==> src/rtl/fpga_cfg_pkg.sv <==
// Shared definitions for the FPGA configuration loader: FSM encoding and CRC constants.
package fpga_cfg_pkg;

    typedef enum logic [2:0] {
        StIdle,
        StLoad,
        StVerifyConn,
        StVerifyClb,
        StCheck
    } cfg_state_e;

    localparam logic [15:0] CRC_POLY = 16'h1021;
    localparam logic [15:0] CRC_INIT = 16'hFFFF;

endpackage

==> src/rtl/crc16_serial.sv <==
// Bit-serial CRC-16-CCITT; clear loads the init value, en folds in one bit.
module crc16_serial
    import fpga_cfg_pkg::*;
(
    input  logic        clk,
    input  logic        rst_n,
    input  logic        clear,
    input  logic        en,
    input  logic        din,
    output logic [15:0] crc
);

    logic fb;
    assign fb = crc[15] ^ din;

    always_ff @(posedge clk or negedge rst_n) begin
        if (!rst_n) begin
            crc <= '0;
        end else if (clear) begin
            crc <= CRC_INIT;
        end else if (en) begin
            crc <= {crc[14:0], 1'b0} ^ (fb ? CRC_POLY : 16'h0000);
        end
    end

endmodule

==> src/rtl/fpga_cfg_loader.sv <==
// Streams host config words into the connection and CLB scan chains, then reads both
// chains back by recirculation and compares the readback CRC against the load CRC.
module fpga_cfg_loader
    import fpga_cfg_pkg::*;
#(
    parameter int unsigned CONN_CHAIN_LEN = 256,
    parameter int unsigned CLB_CHAIN_LEN  = 64,
    parameter int unsigned CFG_WORD_WIDTH = 8
) (
    input  logic                      clk,
    input  logic                      rst_n,
    input  logic                      start,
    input  logic [CFG_WORD_WIDTH-1:0] cfg_data,
    input  logic                      cfg_valid,
    output logic                      cfg_ready,
    output logic                      conn_scan_in,
    output logic                      conn_scan_en,
    input  logic                      conn_scan_out,
    output logic                      clb_scan_in,
    output logic                      clb_scan_en,
    input  logic                      clb_scan_out,
    output logic                      busy,
    output logic                      cfg_done,
    output logic                      cfg_err
);

    localparam int unsigned TOTAL = CONN_CHAIN_LEN + CLB_CHAIN_LEN;
    localparam int unsigned CW    = $clog2(TOTAL + 1);
    localparam int unsigned WW    = $clog2(CFG_WORD_WIDTH + 1);

    localparam logic [CW-1:0] CONN_LEN_C  = CW'(CONN_CHAIN_LEN);
    localparam logic [CW-1:0] LOAD_LAST_C = CW'(TOTAL - 1);
    localparam logic [CW-1:0] CONN_LAST_C = CW'(CONN_CHAIN_LEN - 1);
    localparam logic [CW-1:0] CLB_LAST_C  = CW'(CLB_CHAIN_LEN - 1);
    localparam logic [WW-1:0] WORD_BITS_C = WW'(CFG_WORD_WIDTH);

    cfg_state_e                state_q, state_d;
    logic [CFG_WORD_WIDTH-1:0] sreg_q, sreg_d;
    logic [WW-1:0]             wcnt_q, wcnt_d;
    logic [CW-1:0]             cnt_q, cnt_d;
    logic                      done_q, done_d;
    logic                      err_q, err_d;

    logic        crc_clear;
    logic        load_crc_en, rb_crc_en, rb_din;
    logic [15:0] crc_load, crc_rb;

    always_ff @(posedge clk or negedge rst_n) begin
        if (!rst_n) begin
            state_q <= StIdle;
            sreg_q  <= '0;
            wcnt_q  <= '0;
            cnt_q   <= '0;
            done_q  <= 1'b0;
            err_q   <= 1'b0;
        end else begin
            state_q <= state_d;
            sreg_q  <= sreg_d;
            wcnt_q  <= wcnt_d;
            cnt_q   <= cnt_d;
            done_q  <= done_d;
            err_q   <= err_d;
        end
    end

    always_comb begin
        state_d      = state_q;
        sreg_d       = sreg_q;
        wcnt_d       = wcnt_q;
        cnt_d        = cnt_q;
        done_d       = done_q;
        err_d        = err_q;
        cfg_ready    = 1'b0;
        conn_scan_in = 1'b0;
        conn_scan_en = 1'b0;
        clb_scan_in  = 1'b0;
        clb_scan_en  = 1'b0;
        crc_clear    = 1'b0;
        load_crc_en  = 1'b0;
        rb_crc_en    = 1'b0;
        rb_din       = 1'b0;

        unique case (state_q)
            StIdle: begin
                if (start) begin
                    state_d   = StLoad;
                    done_d    = 1'b0;
                    err_d     = 1'b0;
                    cnt_d     = '0;
                    wcnt_d    = '0;
                    crc_clear = 1'b1;
                end
            end
            StLoad: begin
                cfg_ready = (wcnt_q == '0);
                if (wcnt_q == '0) begin
                    if (cfg_valid) begin
                        sreg_d = cfg_data;
                        wcnt_d = WORD_BITS_C;
                    end
                end else begin
                    load_crc_en = 1'b1;
                    if (cnt_q < CONN_LEN_C) begin
                        conn_scan_en = 1'b1;
                        conn_scan_in = sreg_q[CFG_WORD_WIDTH-1];
                    end else begin
                        clb_scan_en = 1'b1;
                        clb_scan_in = sreg_q[CFG_WORD_WIDTH-1];
                    end
                    sreg_d = sreg_q << 1;
                    wcnt_d = wcnt_q - WW'(1);
                    cnt_d  = cnt_q + CW'(1);
                    // Final chain bit: leftover word bits are dropped by emptying the register.
                    if (cnt_q == LOAD_LAST_C) begin
                        state_d = StVerifyConn;
                        wcnt_d  = '0;
                        cnt_d   = '0;
                    end
                end
            end
            StVerifyConn: begin
                conn_scan_en = 1'b1;
                conn_scan_in = conn_scan_out;
                rb_crc_en    = 1'b1;
                rb_din       = conn_scan_out;
                cnt_d        = cnt_q + CW'(1);
                if (cnt_q == CONN_LAST_C) begin
                    state_d = StVerifyClb;
                    cnt_d   = '0;
                end
            end
            StVerifyClb: begin
                clb_scan_en = 1'b1;
                clb_scan_in = clb_scan_out;
                rb_crc_en   = 1'b1;
                rb_din      = clb_scan_out;
                cnt_d       = cnt_q + CW'(1);
                if (cnt_q == CLB_LAST_C) begin
                    state_d = StCheck;
                    cnt_d   = '0;
                end
            end
            StCheck: begin
                done_d  = 1'b1;
                err_d   = (crc_rb != crc_load);
                state_d = StIdle;
            end
            default: state_d = StIdle;
        endcase
    end

    assign busy     = (state_q != StIdle);
    assign cfg_done = done_q;
    assign cfg_err  = err_q;

    crc16_serial u_crc_load (
        .clk   (clk),
        .rst_n (rst_n),
        .clear (crc_clear),
        .en    (load_crc_en),
        .din   (sreg_q[CFG_WORD_WIDTH-1]),
        .crc   (crc_load)
    );

    crc16_serial u_crc_rb (
        .clk   (clk),
        .rst_n (rst_n),
        .clear (crc_clear),
        .en    (rb_crc_en),
        .din   (rb_din),
        .crc   (crc_rb)
    );

endmodule

==> config.mk <==
export PLATFORM = ihp-sg13g2
export DESIGN_NAME = fpga_cfg_loader
export DESIGN_NICKNAME = d
export VERILOG_FILES = /design/src/rtl/fpga_cfg_pkg.sv /design/src/rtl/crc16_serial.sv /design/src/rtl/fpga_cfg_loader.sv
export SDC_FILE = /design/constraint.sdc
export NUM_CORES = 1
export LEC_CHECK = 0
export ABC_AREA = 1
export BUFFER_PORTS_ARGS = -buffer_cell sg13g2_buf_2
export CORE_UTILIZATION = 58
export DETAILED_ROUTE_END_ITERATION = 7
export PLACE_DENSITY_LB_ADDON = 0.15
export SYNTH_ARGS = -nofsm -noshare
export SYNTH_HDL_FRONTEND = slang
export SYNTH_SLANG_ARGS = --single-unit
==> constraint.sdc <==
create_clock -name clk -period 2 [get_ports clk]
set_input_delay 0.4 -clock clk [delete_from_list [all_inputs] [get_ports clk]]
set_output_delay 0.4 -clock clk [all_outputs]
set_load 0.01 [all_outputs]
==> run_results.csv <==
group,metric,value,unit
layout,final_common_cell,"inv_1",
detailed_routing,firstDrtPassIters,4,
clocking,root_buffer,"buf_4",
floorplanning,core.rowCount,24,
worst_hold_path,hp-class,"input pin to register",
layout,seq_area,2840,um^2
synthesis,ys_seq_area_share,54.3,%
sta,hold_viol_final,0,
clocking,cts_hold_buffers,0,
setup_path,cp-start-kind,"register",
synthesis,synth_cells,340,
sta,min_period,1670,ps
sta,max_freq,598,MHz
sta,hold_slack,242,ps
clocking,path_clk_slew,30,ps
synthesis,synth_area,5240,um^2
setup_path,arrival,1270,ps
floorplanning,num_io_pins,22,
layout,layout.cells.non_filler,401,
sta,slew_viol_final,0,
setup_path,crit_fanout,5,
power,power.total,4.97,mW
synthesis,synth_fp_nets,354,
global_routing,grt_max_degree,17,
clocking,clock-sinks,58,
detailed_routing,via_per_inst,6.14,
sta,tightest_slew,336,ps
detailed_routing,drtAntennaViolNets,0,
layout,nets,411,
power,p_per_area,832,nW/um^2
run_status,violations,"fanout limit",
detailed_routing,drc,0,
setup_path,reg2reg_slack,570,ps
detailed_routing,wl_per_cell,22.2,um
synthesis,yosys_warnings,1,
place,place_inst,378,
sta,relSlewSlack,86.6,%
global_routing,grt_overflow,0,
clocking,clk_latency,330,ps
layout,antenna-diode-count,0,
clocking,cts_max_level,4,
floorplanning,coreArea,8580,um^2
floorplanning,die-area,16900,um^2
flow_run,drv_cap,0,
detailed_routing,vias,2462,
detailed_routing,routed_wl,8920,um
power,p_leak,199,nW
global_routing,grt_pass1_vias,2573,
floorplanning,start_util,61.1,%
synthesis,avgSynthCellArea,15.4,um^2
setup_path,worstSetupEndpointType,"output pin",
place,place_hpwl,6870,um
floorplanning,die_x,130,um
global_routing,grt_pass1_wl,14600,um
run_status,status,"finished with violations",
setup_path,cp.required,1600,ps
synthesis,synthDistinctLibCells,21,
place,placed_area,5550,um^2
sta,fin_tns_setup,0,ps
setup_path,worstSetupPathType,"register to output pin",
floorplanning,die_h,130,um
clocking,cts_buffers,17,
layout,final_area,5970,um^2
clocking,cts_resized,0,
detailed_routing,drt_iter0_drc,178,
synthesis,synth-seq-cells,58,
clocking,clockBufferDepth,2,
sta,drv_fanout,1,
layout,drive_gt1_share,12.2,%
global_routing,antenna_found_initial,0,
sta,rsz0062_at_grt,"no",
place,io_buffers,21,
floorplanning,nWellTaps,0,
layout,final_cell_mix,"inv_1 (62), dfrbpq_1 (58), nand2_1 (43), o21ai_1 (38), a22oi_1 (27)",
sta,fin_skew,3.48,ps
power,vdd_drop_max,0.00815,V
clocking,cts_setup_buffers,0,
clocking,cts_tree,"built",
sta,min_period_over_period,83.6,%
sta,setup_viol,0,
layout,multi_input_area,2010,um^2
synthesis,synth-main-ff-cell,"dfrbpq_1",
global_routing,grt_use_total,7.62,%
layout,syn2layout_area_growth,14.0,%
layout,fill_cells,416,
place,gp_congestion,0.516,
kinds of logic (layout without fill, tap and decap cells):
kind of cell / Yosys count / count (layout) / share of synthesized area [%]
simple gates: 110 / 110 / 17.4
compound gates: 91 / 91 / 16.7
buf+inv: 66 / 127 / 7.34
flops: 58 / 58 / 54.3
xor+xnor: 14 / 14 / 3.88
mux: 1 / 1 / 0.346
synth_stat cells (4+ instances only):
cell type,instances,share of area [%]
nand2_1,43,6.0
nand3_1,12,2.1
nand2b_1,8,1.4
nor3_1,6,1.0
nand4_1,6,1.2
nor2_1,26,3.6
dfrbpq_1,58,54
a21oi_1,25,4.3
o21ai_1,38,6.6
xnor2_1,14,3.9
a22oi_1,27,5.6
inv_1,56,5.8
nor2_2,4,0.83
buf_1,4,0.55
buf_2,4,0.69
worst max-delay path, cell delays in order (launching register included):
cell and delay, ps:
dfrbpq_1 220, inv_1 70, nor3_2 130, inv_1 120
nor2_2 120, nand2_1 90, o21ai_1 100, buf_2 100
report_power, final:
part | switching [mW] | total, mW | internal [mW]
combinational | 0.978 | 1.55 | 0.572
sequential | 0.225 | 2.47 | 2.25
clock | 0.331 | 0.941 | 0.610
total | 1.53 | 4.97 | 3.43
layout make-up:
class	count	share of cell area (%)
clock buffer	17	6.56
clock inverter	6	0.547
inverter	58	5.35
multi-input combinational	216	33.7
sequential	58	47.6
timing repair buffer	46	6.26
layer usage:
layer / wire length [um] / global-route usage, %
Metal2: 4490 / 17.9
Metal3: 4230 / 13.1
Metal4: 192 / 0.0826
Metal5: 0 / 0
final timing paths:
path / from / end / cells after the start
min in group asynchronous: rst_n / state_q[1]$_DFFE_PN0P_ / 1
max: state_q[0]$_DFFE_PN0P_ / clb_scan_in / 7
min: cfg_data[0] / sreg_q[0]$_DFFE_PN0P_ / 3
max in group asynchronous: rst_n / u_crc_load.crc[13]$_DFFE_PN0P_ / 3
max reg2reg: state_q[1]$_DFFE_PN0P_ / u_crc_load.crc[5]$_DFFE_PN0P_ / 7
min reg2reg: sreg_q[3]$_DFFE_PN0P_ / sreg_q[3]$_DFFE_PN0P_ / 2
flip-flops by register name (all words and copies together), names as in the netlist:
signal	cells
cfg_done	1
sreg_q	8
cfg_err	1
cnt_q	9
wcnt_q	4
u_crc_load.crc	16
u_crc_rb.crc	16
state_q	3
through the flow:
step	worst slack [ps]	utilization, %
2_1_floorplan	804	-
3_3_place_gp	615	64.7
3_5_place_dp	594	64.7
4_1_cts	306	69.6
5_1_grt	148	69.6
6_report	329	69.6
Power figures use the tool's default switching activity.
